$ cat src/rtl/axi_boundary_write_splitter.sv
// ---------------------------------------------------------------------------
// axi_boundary_write_splitter
//
// Takes one write burst (start byte address + length) and its data beats from
// an upstream write master. It reissues the burst downstream as one or more
// sub-bursts so that no sub-burst crosses a 2^BOUNDARY_W-byte address
// boundary. It generates m_wlast for each sub-burst and pulses done once the
// whole burst has been written.
//
// Ports
//   clk, rst        clock, synchronous active-high reset
//   s_cmd_*         upstream burst command (s_addr, s_len = beats-1)
//   s_w*            upstream data beats (valid/ready, data, strobes)
//   m_cmd_*         downstream sub-burst command (m_addr, m_len = beats-1)
//   m_w*            downstream data beats, plus m_wlast per sub-burst
//   done            one-cycle pulse after the final beat of the whole burst
//   busy            high whenever the block is not idle
// ---------------------------------------------------------------------------
module axi_boundary_write_splitter #(
    parameter int ADDR_W     = 32,
    parameter int DATA_W     = 32,
    parameter int BOUNDARY_W = 12,
    parameter int LEN_W      = 8
) (
    input  logic                clk,
    input  logic                rst,

    input  logic                s_cmd_valid,
    output logic                s_cmd_ready,
    input  logic [ADDR_W-1:0]   s_addr,
    input  logic [LEN_W-1:0]    s_len,

    input  logic                s_wvalid,
    output logic                s_wready,
    input  logic [DATA_W-1:0]   s_wdata,
    input  logic [DATA_W/8-1:0] s_wstrb,

    output logic                m_cmd_valid,
    input  logic                m_cmd_ready,
    output logic [ADDR_W-1:0]   m_addr,
    output logic [LEN_W-1:0]    m_len,

    output logic                m_wvalid,
    input  logic                m_wready,
    output logic [DATA_W-1:0]   m_wdata,
    output logic [DATA_W/8-1:0] m_wstrb,
    output logic                m_wlast,

    output logic                done,
    output logic                busy
);

    localparam int BYTES = DATA_W / 8;
    localparam int OFF_W = $clog2(BYTES);
    // Beat counts run up to 2^LEN_W, so they need one extra bit.
    localparam int CNT_W = LEN_W + 1;
    // Common width for comparing remaining beats against boundary room.
    localparam int CMP_W = (CNT_W > BOUNDARY_W + 1) ? CNT_W : BOUNDARY_W + 1;

    typedef enum logic [1:0] {
        IDLE  = 2'd0,
        ISSUE = 2'd1,
        DATA  = 2'd2
    } state_t;

    state_t              state_reg, state_next;
    logic [ADDR_W-1:0]   cur_addr_reg, cur_addr_next;
    logic [CNT_W-1:0]    rem_reg, rem_next;
    logic [CNT_W-1:0]    cnt_reg, cnt_next;
    logic [CNT_W-1:0]    sub_reg, sub_next;
    logic                done_reg, done_next;
    // Keeps s_cmd_ready low for one cycle after reset is released.
    logic                rst_d_reg;

    logic [ADDR_W-1:0]   aligned;
    logic [BOUNDARY_W:0] room;
    logic [CMP_W-1:0]    rem_ext;
    logic [CMP_W-1:0]    room_ext;
    logic [CNT_W-1:0]    sub;
    logic                beat;

    // Beat-aligned start and the number of whole beats left before the next
    // boundary. For an address already on a boundary, room is the full
    // boundary size in beats, which is why the extra top bit is needed.
    always_comb begin
        aligned  = cur_addr_reg & ~ADDR_W'(BYTES - 1);
        room     = ({1'b1, {BOUNDARY_W{1'b0}}} - {1'b0, aligned[BOUNDARY_W-1:0]}) >> OFF_W;
        rem_ext  = CMP_W'(rem_reg);
        room_ext = CMP_W'(room);
        // room is only selected when it is <= rem, so the narrowing cast is lossless.
        sub      = (rem_ext < room_ext) ? rem_reg : CNT_W'(room);
    end

    assign beat = s_wvalid && m_wready;

    always_comb begin
        state_next    = state_reg;
        cur_addr_next = cur_addr_reg;
        rem_next      = rem_reg;
        cnt_next      = cnt_reg;
        sub_next      = sub_reg;
        done_next     = 1'b0;

        s_cmd_ready   = 1'b0;
        m_cmd_valid   = 1'b0;
        m_wvalid      = 1'b0;
        s_wready      = 1'b0;
        m_wlast       = 1'b0;
        m_addr        = cur_addr_reg;
        m_len         = LEN_W'(sub - CNT_W'(1));
        m_wdata       = s_wdata;
        m_wstrb       = s_wstrb;

        case (state_reg)
            IDLE: begin
                s_cmd_ready = ~rst_d_reg;
                if (s_cmd_valid && !rst_d_reg) begin
                    cur_addr_next = s_addr;
                    rem_next      = CNT_W'(s_len) + CNT_W'(1);
                    state_next    = ISSUE;
                end
            end

            ISSUE: begin
                m_cmd_valid = 1'b1;
                if (m_cmd_ready) begin
                    cnt_next   = sub;
                    sub_next   = sub;
                    state_next = DATA;
                end
            end

            DATA: begin
                m_wvalid = s_wvalid;
                s_wready = m_wready;
                m_wlast  = (cnt_reg == CNT_W'(1));
                if (beat) begin
                    cnt_next = cnt_reg - CNT_W'(1);
                    if (cnt_reg == CNT_W'(1)) begin
                        // The next sub-burst starts right after this one.
                        // It lands on a boundary whenever more data remains.
                        cur_addr_next = aligned + (ADDR_W'(sub_reg) << OFF_W);
                        rem_next      = rem_reg - sub_reg;
                        if (rem_reg == sub_reg) begin
                            state_next = IDLE;
                            done_next  = 1'b1;
                        end else begin
                            state_next = ISSUE;
                        end
                    end
                end
            end

            default: begin
                state_next = IDLE;
            end
        endcase

        // While reset is held, nothing handshakes, whatever the state.
        if (rst) begin
            s_cmd_ready = 1'b0;
            m_cmd_valid = 1'b0;
            m_wvalid    = 1'b0;
            s_wready    = 1'b0;
            m_wlast     = 1'b0;
        end
    end

    assign done = done_reg && !rst;
    assign busy = (state_reg != IDLE) && !rst;

    always_ff @(posedge clk) begin
        rst_d_reg <= rst;
        if (rst) begin
            state_reg    <= IDLE;
            cur_addr_reg <= '0;
            rem_reg      <= '0;
            cnt_reg      <= '0;
            sub_reg      <= '0;
            done_reg     <= 1'b0;
        end else begin
            state_reg    <= state_next;
            cur_addr_reg <= cur_addr_next;
            rem_reg      <= rem_next;
            cnt_reg      <= cnt_next;
            sub_reg      <= sub_next;
            done_reg     <= done_next;
        end
    end

endmodule

$ cat config.mk
export PLATFORM = ihp-sg13g2
export DESIGN_NAME = axi_boundary_write_splitter
export DESIGN_NICKNAME = d
export VERILOG_FILES = /design/src/rtl/axi_boundary_write_splitter.sv
export SDC_FILE = /design/constraint.sdc
export NUM_CORES = 1
export LEC_CHECK = 0
export ABC_AREA = 1
export BUFFER_PORTS_ARGS = -buffer_cell sg13g2_buf_1
export CAP_MARGIN = 20
export CORE_ASPECT_RATIO = 1.75
export CORE_MARGIN = 35
export CORE_UTILIZATION = 53
export CTS_CLUSTER_SIZE = 8
export DETAILED_ROUTE_END_ITERATION = 10
export PLACE_DENSITY = 0.81
export SYNTH_ARGS = -nofsm -noshare
export SYNTH_HDL_FRONTEND = slang
export SYNTH_SLANG_ARGS = --single-unit
$ cat constraint.sdc
create_clock -name clk -period 6.7 [get_ports clk]
set_input_delay 0.67 -clock clk [delete_from_list [all_inputs] [get_ports clk]]
set_output_delay 0.67 -clock clk [all_outputs]
set_load 0.02 [all_outputs]
==> run summary, run 1 <==
worst hold start = m_addr[0]$_SDFFE_PP0P_
most frequent cells in the layout = buf_1 (134), a21oi_1 (90), nand2_1 (89), o21ai_1 (82), inv_1 (80)
register-to-register path setup slack = 3840 ps
largest net degree at the start of global routing = 17
WL/cell = 25.1 um
CTS H-tree depth = 4
Pre-antenna DRT Iters = 4
cell taking the most area after synthesis = dfrbpq_1
top_reg_cell synth = dfrbpq_1
Slew Limit Fails = 0
most frequent CP cell = nor2_1
Fmax = 262 MHz
CTS tree = done
cells after synthesis = 698
P&R area growth vs syn = 16.5%
global-route wire length before repair = 32500 um
Final ANT Viol Nets = 0
synth top area cells = dfrbpq_1 (35%), a21oi_1 (9.3%), o21ai_1 (8.4%)
Rel. slew slack = 84.3%
GR Util All Layers = 7.09%
max FFs per register = 32
failing checks = fanout limit
CP Launch Type = register
critical path required time = 6030 ps
clock tree buffer depth = 2
slowest stage delay, CP = 310 ps
top cell type's share of synthesized area = 35.0%
DRT Wirelength = 21000 um
Pwr Density = 138 nW/um^2
Cell variety after synth = 36
clock transition at the registers of the reported paths = 30 ps
DIE WIDTH = 168 um
RSZ-0062 raised after global routing = no
overall die height = 241 um
Leakage Power = 417 nW
# Taps = 0
Period minus WS final = 3810 ps
Area after DPL = 9520 sq um
peak supply drop = 1440 uV
initial core utilization = 54.4%
kind of critical path = register to primary output
Post-CTS Hold Buffers = 0
initial antenna violation count = 0
crit-path max FO = 8
period utilization = 56.9%
Metal3 wire len = 9020 um
Mapped Avg Cell Area = 12.6 sq um
r2r worst-path depth = 20
GRT Residual Overflow = 0
total CTS buffers = 17
max-cap viol count = 0
Setup crit end kind = primary output
DRT iter0 DRCs = 347
DIE AREA = 40300 sq um
drt drc = 0
total setup buffers inserted after CTS = 0
Core Rows = 44
max-fanout violation count = 1
worst-skew pair later-pin latency = 300 ps
utilization after layout = 63.4%
Via density = 6.01
slowest CP cell = o21ai_1
Seq/Total Area, Yosys = 35.0%
number of global-route vias before repair = 4847
most common cell after layout, fill and taps aside = buf_1
FF-to-FF Start = m_addr[2]$_SDFFE_PP0P_
Antenna Cells = 0
Yosys warning count = 1
final hold violation count = 0
worst hold-check path type = register to register
DP Wirelength = 17300 um
Worst-Margin Slew = 393 ps
root buf cell = buf_8
share of cells above drive strength 1 = 5.01%
Final Wtd Congestion = 0.554
fin nets = 921
FF-to-FF End = m_addr[31]$_SDFFE_PP0P_
final setup fails = 0
Metal4 wire length = 1070 um
I/O pin cnt = 165
Cell Chain, Critical Path = nor2_2, nand3_1, nor2_1, inv_1, nor2_2, inv_1, nor2_1, nor2_1, nor2_1, inv_1, a22oi_1, a22oi_1, o21ai_1, buf_1, o21ai_1, nor2_1, nand2_2, nor2_2, nand3_1, nor2b_1, xnor2_1, buf_1
number of synthesized register bits = 63
CTS resizes = 0
Worst Path Arrival = 3140 ps
Mapped Area = 8820 sq um
# clock sinks = 63
Final Power = 1.42 mW
fill cell count = 910
final instance area = 10300 sq um
wire length on Metal2 = 10900 um
Hold Crit Endpoint = m_addr[0]$_SDFFE_PP0P_
status = finished, violations left
Port-buffer cells = 92
Worst Hold Depth = 2
setup_tns = 0 ps
Clock Skews = 9.70 ps
core area = 16200 sq um
detailed-route via count = 5038
## stage by stage
| stage | hold WS, ps | setup WS [ps] | std cells |
|---|---|---|---|
| floorplan | 294 | 3870 | 760 |
| finish | 305 | 2890 | 838 |
| detailed placement | 300 | 3270 | 820 |
| global placement | 290 | 3430 | 820 |
| CTS | 308 | 2900 | 838 |
| global route | 327 | 2620 | 838 |
## critical path, delay by kind of cell, from the launching register on
kind | cells | cell delay [ps]
AOI/OAI and AO/OA | 4 | 630
DFF | 1 | 250
and+or+nand+nor | 12 | 1290
xor gates and xnor gates | 1 | 110
buffers and inverters | 5 | 550
## cell families after synthesis
family	synth area share, %
other cells	0.0823
compound gates	22.8
xor+xnor	6.42
simple gates	22.6
buf+inv	13.1
flops	35.0
## cell type report
class	count	area [sq um]	share of cell area, %
multi-input cells	480	4570	44.4
flip-flops and latches	63	3090	30.0
repair buffers	134	973	9.46
clock buffers	17	749	7.29
tie cells	63	457	4.45
inverters	80	437	4.26
clock inverters	1	5.44	0.0530
## layer usage
layer | vias to the layer above | share of wire, % | global-route usage, %
Metal5 | - | 0 | 0
Metal1 | 2535 | - | -
Metal3 | 241 | 43 | 10.8
Metal2 | 2260 | 52 | 18.3
Metal4 | 2 | 5.1 | 0.142
## cell usage after synthesis (2+ instances only)
cell and n:
nand3_1 23, nor2_1 51, nand3b_1 2, nand4_1 8, a221oi_1 10, nor3_1 7, inv_1 79, buf_4 3
buf_1 61, o21ai_1 82, a21oi_2 2, xnor2_1 31, and3_1 4, dfrbpq_1 63, nand2_1 89, nor4_1 5
and2_1 4, a21oi_1 90, buf_8 7, nor2b_1 6, a21o_1 18, xor2_1 8, a22oi_1 4, nand2_2 11
nand2b_1 13, nor2_2 6, nor3_2 2
## where the power goes
group	internal [mW]	total, mW	switching (mW)
logic	0.110	0.323	0.213
registers	0.567	0.600	0.0326
clock network	0.357	0.496	0.138
## worst max-delay path by stage
stage,start,end,depth (start not counted)
after floorplan,m_addr[2]$_SDFFE_PP0P_,m_len[7],22
after global placement,m_addr[2]$_SDFFE_PP0P_,m_len[7],22
after detailed placement,m_addr[2]$_SDFFE_PP0P_,m_len[7],22
after CTS,m_addr[2]$_SDFFE_PP0P_,m_len[7],22
after global routing,m_addr[2]$_SDFFE_PP0P_,m_len[7],22
final,m_addr[2]$_SDFFE_PP0P_,m_len[7],22
Note: power is estimated with default switching activity, not from simulation.
==> run 2: changes to the inputs <==
CORE_UTILIZATION = 49   (was 53)
PLACE_DENSITY = 0.79   (was 0.81)
clock period = 3.41 ns   (was 6.7 ns; I/O delays follow)
==> run summary, run 2 (synthesis results as in run 1) <==
status = finished, violations left
failing checks = fanout limit
critical path required time = 3070 ps
final setup fails = 0
drt drc = 0
Port-buffer cells = 92
clock transition at the registers of the reported paths = 30 ps
Pre-antenna DRT Iters = 4
max-fanout violation count = 1
max FFs per register = 32
Final Wtd Congestion = 0.563
# clock sinks = 63
final cell count without fillers = 842
utilization after layout = 58.5%
DRT Wirelength = 19900 um
Via density = 5.68
clock tree buffer depth = 2
Setup crit end kind = primary output
WL/cell = 23.6 um
period utilization = 92.0%
core area = 17600 sq um
overall die height = 247 um
number of global-route vias before repair = 4530
kind of critical path = register to primary output
P_int = 2.04 mW
fin nets = 925
Clock Skews = 11.8 ps
sw power = 739 uW
global-route wire length before repair = 30000 um
crit-path max FO = 8
Worst-Margin Slew = 373 ps
worst-skew pair later-pin latency = 300 ps
Final ANT Viol Nets = 0
Metal4 wire length = 698 um
setup_tns = 0 ps
root buf cell = buf_8
Pwr Density = 269 nW/um^2
peak supply drop = 3280 uV
Sw Ratio = 26.6%
Rel. slew slack = 85.1%
DP Wirelength = 16400 um
Final Power = 2.78 mW
# Taps = 0
wire length on Metal2 = 10200 um
Worst Path Arrival = 2800 ps
register share of total power = 42.4%
Leakage Power = 494 nW
worst hold-check path type = input port to register
I/O pin cnt = 165
total CTS buffers = 17
initial antenna violation count = 0
Post-CTS Hold Buffers = 0
Clock Power Share = 35.1%
Period minus WS final = 3140 ps
RSZ-0062 raised after global routing = no
P&R area growth vs syn = 16.9%
DIE WIDTH = 171 um
Fmax = 319 MHz
Core Rows = 46
CTS tree = done
GRT Residual Overflow = 0
DIE AREA = 42400 sq um
share of cells above drive strength 1 = 5.23%
GR Util All Layers = 6.38%
part of the power in combinational logic = 22.5%
most common cell after layout, fill and taps aside = buf_1
CTS H-tree depth = 4
Slew Limit Fails = 0
final hold violation count = 0
detailed-route via count = 4780
DRT iter0 DRCs = 217
most frequent cells in the layout = buf_1 (136), a21oi_1 (90), nand2_1 (89), o21ai_1 (82), inv_1 (80)
Antenna Cells = 0
CP Launch Type = register
initial core utilization = 50.1%
Post-Place Cells = 822
max-cap viol count = 0
Metal3 wire len = 8960 um
largest net degree at the start of global routing = 17
[run 2: cell count changes in the layout (fill, tap and decap cells not counted)]
cell / delta
buf_2: +2
buf_1: +2
[run 2: per-stage QoR]
stage / instance area [sq um] / setup slack (ps) / hold WS (ps)
after floorplan: 9270 / 905 / 294
after global placement: 9530 / 599 / 291
after detailed placement: 9530 / 513 / 296
after CTS: 10300 / 190 / 216
after global routing: 10300 / 9.34 / 225
final: 10300 / 274 / 232
[run 2: path summary, 6_finish.rpt]
check                                  to                    from  slack [ps]  cells past startpoint
setup / recovery                 m_len[7]  m_addr[2]$_SDFFE_PP0P_         270                     23
hold / removal     m_addr[0]$_SDFFE_PP0P_               s_addr[0]         230                      3
setup reg to reg  m_addr[30]$_SDFFE_PP0P_  m_addr[2]$_SDFFE_PP0P_         660                     20
hold reg to reg    m_addr[0]$_SDFFE_PP0P_  m_addr[0]$_SDFFE_PP0P_         300                      2
[run 2: area by class of cell]
| class | count | area (sq um) |
|---|---|---|
| clock buffers | 17 | 749 |
| clock inverters | 1 | 5.44 |
| fillers | 1041 | 7300 |
| inverters | 80 | 437 |
| multi-input cells | 480 | 4570 |
| flip-flops and latches | 63 | 3090 |
| tie cells | 63 | 457 |
| repair buffers | 138 | 1010 |
[run 2: power groups by stage]
| stage | clock network [mW] | logic [mW] | registers (mW) |
|---|---|---|---|
| floorplan | 0 | 0.472 | 1.19 |
| global placement | 0 | 0.614 | 1.18 |
| detailed placement | 0 | 0.621 | 1.19 |
| CTS | 0.989 | 0.625 | 1.18 |
| global route | 1.02 | 0.703 | 1.19 |
| finish | 0.974 | 0.626 | 1.18 |
[run 2: timing repair]
item,4_1_cts,5_1_grt
setup endpoints to repair,0,1
setup buffers,0,2
endpoints found under the hold margin,0,0
gates resized for setup,0,2
[run 2: metal layers]
metal	global-route usage, %	up-vias	share of wire, %
Metal1	-	2545	-
Metal2	15.8	2096	51
Metal3	10.2	139	45
Metal4	0.104	0	3.5
Metal5	0	-	0
[run 2: worst max-delay path: stages (launching register included)]
cell and delay [ps]:
dfrbpq_1 240, nor2_2 120, nand3_1 150, nor2_1 120, inv_1 60, nor2_2 70, inv_1 50, nor2_1 60
nor2_1 40, nor2_1 110, inv_1 50, a22oi_1 80, a22oi_1 80, o21ai_1 130, buf_2 160, buf_1 130
nand2_1 60, o21ai_1 80, inv_1 120, nor2_2 100, nand3_1 140, nor2b_1 100, xnor2_1 110, buf_2 130
==> run 3: changes to the inputs <==
CORE_UTILIZATION = 53   (was 49)
HOLD_SLACK_MARGIN = 0.15   (was not set)
PLACE_DENSITY = 0.81   (was 0.79)
clock period = 3.5 ns   (was 3.41 ns; I/O delays follow)
==> run summary, run 3 (synthesis results as in run 1) <==
wire length on Metal2 = 10900 um
Period minus WS final = 3190 ps
sw power = 744 uW
max-cap viol count = 0
GR Layer Usage Metal3 = 10.6%
DP Wirelength = 17600 um
Port-buffer cells = 92
Core Rows = 44
Metal3 wire len = 9230 um
Final Wtd Congestion = 0.554
Pwr Density = 265 nW/um^2
drt drc = 0
most frequent CP cell = nor2_2
register share of total power = 42.2%
worst-skew pair later-pin latency = 300 ps
GRT busiest layer = Metal2
kind of critical path = register to primary output
WL/cell = 25.5 um
register-to-register path setup slack = 660 ps
r2r worst-path depth = 20
I/O pin cnt = 165
Rel. slew slack = 85.1%
core area = 16200 sq um
Buf/Inv on CP = 6
FF-to-FF Start = m_addr[2]$_SDFFE_PP0P_
final setup fails = 0
# Taps = 0
root buf cell = buf_8
Worst Path Arrival = 2840 ps
FF-to-FF End = m_addr[30]$_SDFFE_PP0P_
slowest stage delay, CP = 250 ps
P&R area growth vs syn = 16.9%
part of the power in combinational logic = 22.9%
slowest CP cell = dfrbpq_1
Cell Chain, Critical Path = nor2_2, nand3_1, nor2_1, inv_1, nor2_2, inv_1, nor3_2, nor2_1, inv_1, a22oi_1, a22oi_1, o21ai_1, buf_2, buf_1, nand2_1, o21ai_1, nor2_2, nand2_2, nor2_2, nand3_1, nor2b_1, xnor2_1, buf_1
GR Util All Layers = 7.12%
max-fanout violation count = 1
clock transition at the registers of the reported paths = 30 ps
Post-Place Cells = 819
number of global-route vias before repair = 4746
RSZ-0062 raised after global routing = no
crit-path max FO = 8
clock tree buffer depth = 2
peak supply drop = 4760 uV
Crit path max-delay family = simple AND/OR/NAND/NOR gates
overall die height = 241 um
Leakage Power = 416 nW
Sw Ratio = 27.3%
Clock Power Share = 35.0%
initial core utilization = 54.4%
GRT Residual Overflow = 0
max FFs per register = 32
# clock sinks = 63
Fmax = 314 MHz
DIE WIDTH = 168 um
setup_tns = 0 ps
final hold violation count = 0
worst hold-check path type = input port to register
most frequent cells in the layout = buf_1 (136), a21oi_1 (90), nand2_1 (89), o21ai_1 (82), inv_1 (80)
most common cell after layout, fill and taps aside = buf_1
DRT iter0 DRCs = 299
detailed-route via count = 5068
critical path required time = 3150 ps
Final ANT Viol Nets = 0
initial antenna violation count = 0
global-route track usage on Metal4 = 0.283%
Metal2 GRT Util = 18.4%
Setup Slack @ Placement = 469 ps
total CTS buffers = 17
share of cells above drive strength 1 = 5.35%
DRT Wirelength = 21400 um
Slew Limit Fails = 0
Final Power = 2.73 mW
CTS H-tree depth = 4
utilization after layout = 63.6%
Clock Skews = 18.2 ps
status = finished, violations left
period utilization = 91.1%
CP startpoint = m_addr[2]$_SDFFE_PP0P_
fin nets = 924
Antenna Cells = 0
CP Launch Type = register
largest net degree at the start of global routing = 17
Critical Path Stages = 23
CTS tree = done
CP endpoint = m_len[7]
Pre-antenna DRT Iters = 4
P_int = 1.98 mW
Via density = 6.03
failing checks = fanout limit
global-route wire length before repair = 32400 um
DIE AREA = 40300 sq um
Metal4 wire length = 1310 um
Setup crit end kind = primary output
Final WS setup = 311 ps
final cell count without fillers = 841
Worst-Margin Slew = 374 ps
-- run 3: cell types whose count changed in the layout (fill, tap and decap cells not counted), sizes merged --
cell / change
buf: -1
-- run 3: worst reg2reg max path, stage by stage, from the launching register on --
cell and delay [ps]:
dfrbpq_1 280, nand2_2 100, o21ai_1 200, nand2_2 100
nand2_2 50, nand3_1 110, nand2_2 60, nand3_1 110
nand2_2 50, nand2_2 70, nand2_2 50, nand4_1 250
nor3_2 200, nand4_1 360, nor3_2 240, nand2_2 120
nor2b_2 100, xnor2_1 120, nand2_2 60, nand2b_2 40
a21oi_2 50
-- run 3: layout make-up --
| class | instances | area, sq um |
|---|---|---|
| tie | 63 | 457 |
| inverter | 80 | 437 |
| multi-input combinational | 480 | 4580 |
| clock inverter | 1 | 5.44 |
| fill | 891 | 5900 |
| sequential | 63 | 3090 |
| timing repair buffer | 137 | 996 |
| clock buffer | 17 | 749 |
-- run 3: power by group through the flow --
stage	clock network [mW]	registers [mW]	logic (mW)
floorplan	0	1.16	0.460
global placement	0	1.15	0.593
detailed placement	0	1.16	0.615
CTS	0.965	1.15	0.621
global route	0.998	1.16	0.695
finish	0.954	1.15	0.624
-- run 3: per-stage QoR --
step                instance area [sq um]  hold WS, ps
global placement                     9510          290
detailed placement                   9510          300
CTS                                 10300          224
floorplan                            9270          294
global route                        10300          230
finish                              10300          241
-- run 3: worst min path at each step --
stage                       startpoint  depth (start not counted)  slack (ps)                       to
2_1_floorplan  cnt_reg[7]$_SDFFE_PP0P_                          2         290  cnt_reg[7]$_SDFFE_PP0P_
3_3_place_gp    m_addr[1]$_SDFFE_PP0P_                          2         290   m_addr[1]$_SDFFE_PP0P_
3_5_place_dp    m_addr[0]$_SDFFE_PP0P_                          2         300   m_addr[0]$_SDFFE_PP0P_
4_1_cts                      s_addr[0]                          3         220   m_addr[0]$_SDFFE_PP0P_
5_1_grt                      s_addr[0]                          3         230   m_addr[0]$_SDFFE_PP0P_
6_report                     s_addr[0]                          3         240   m_addr[0]$_SDFFE_PP0P_
-- run 3: routing by layer --
metal   vias to the layer above  share of wire, %
Metal3                      245                43
Metal4                        5               6.1
Metal1                     2544                 -
Metal5                        -              0.15
Metal2                     2274                51
-- run 3: what timing repair did --
| item | CTS | global route |
|---|---|---|
| endpoints found under the setup margin | 0 | 3 |
| setup buffers | 0 | 4 |
| resized for setup | 0 | 2 |
| hold buffers | 0 | 0 |
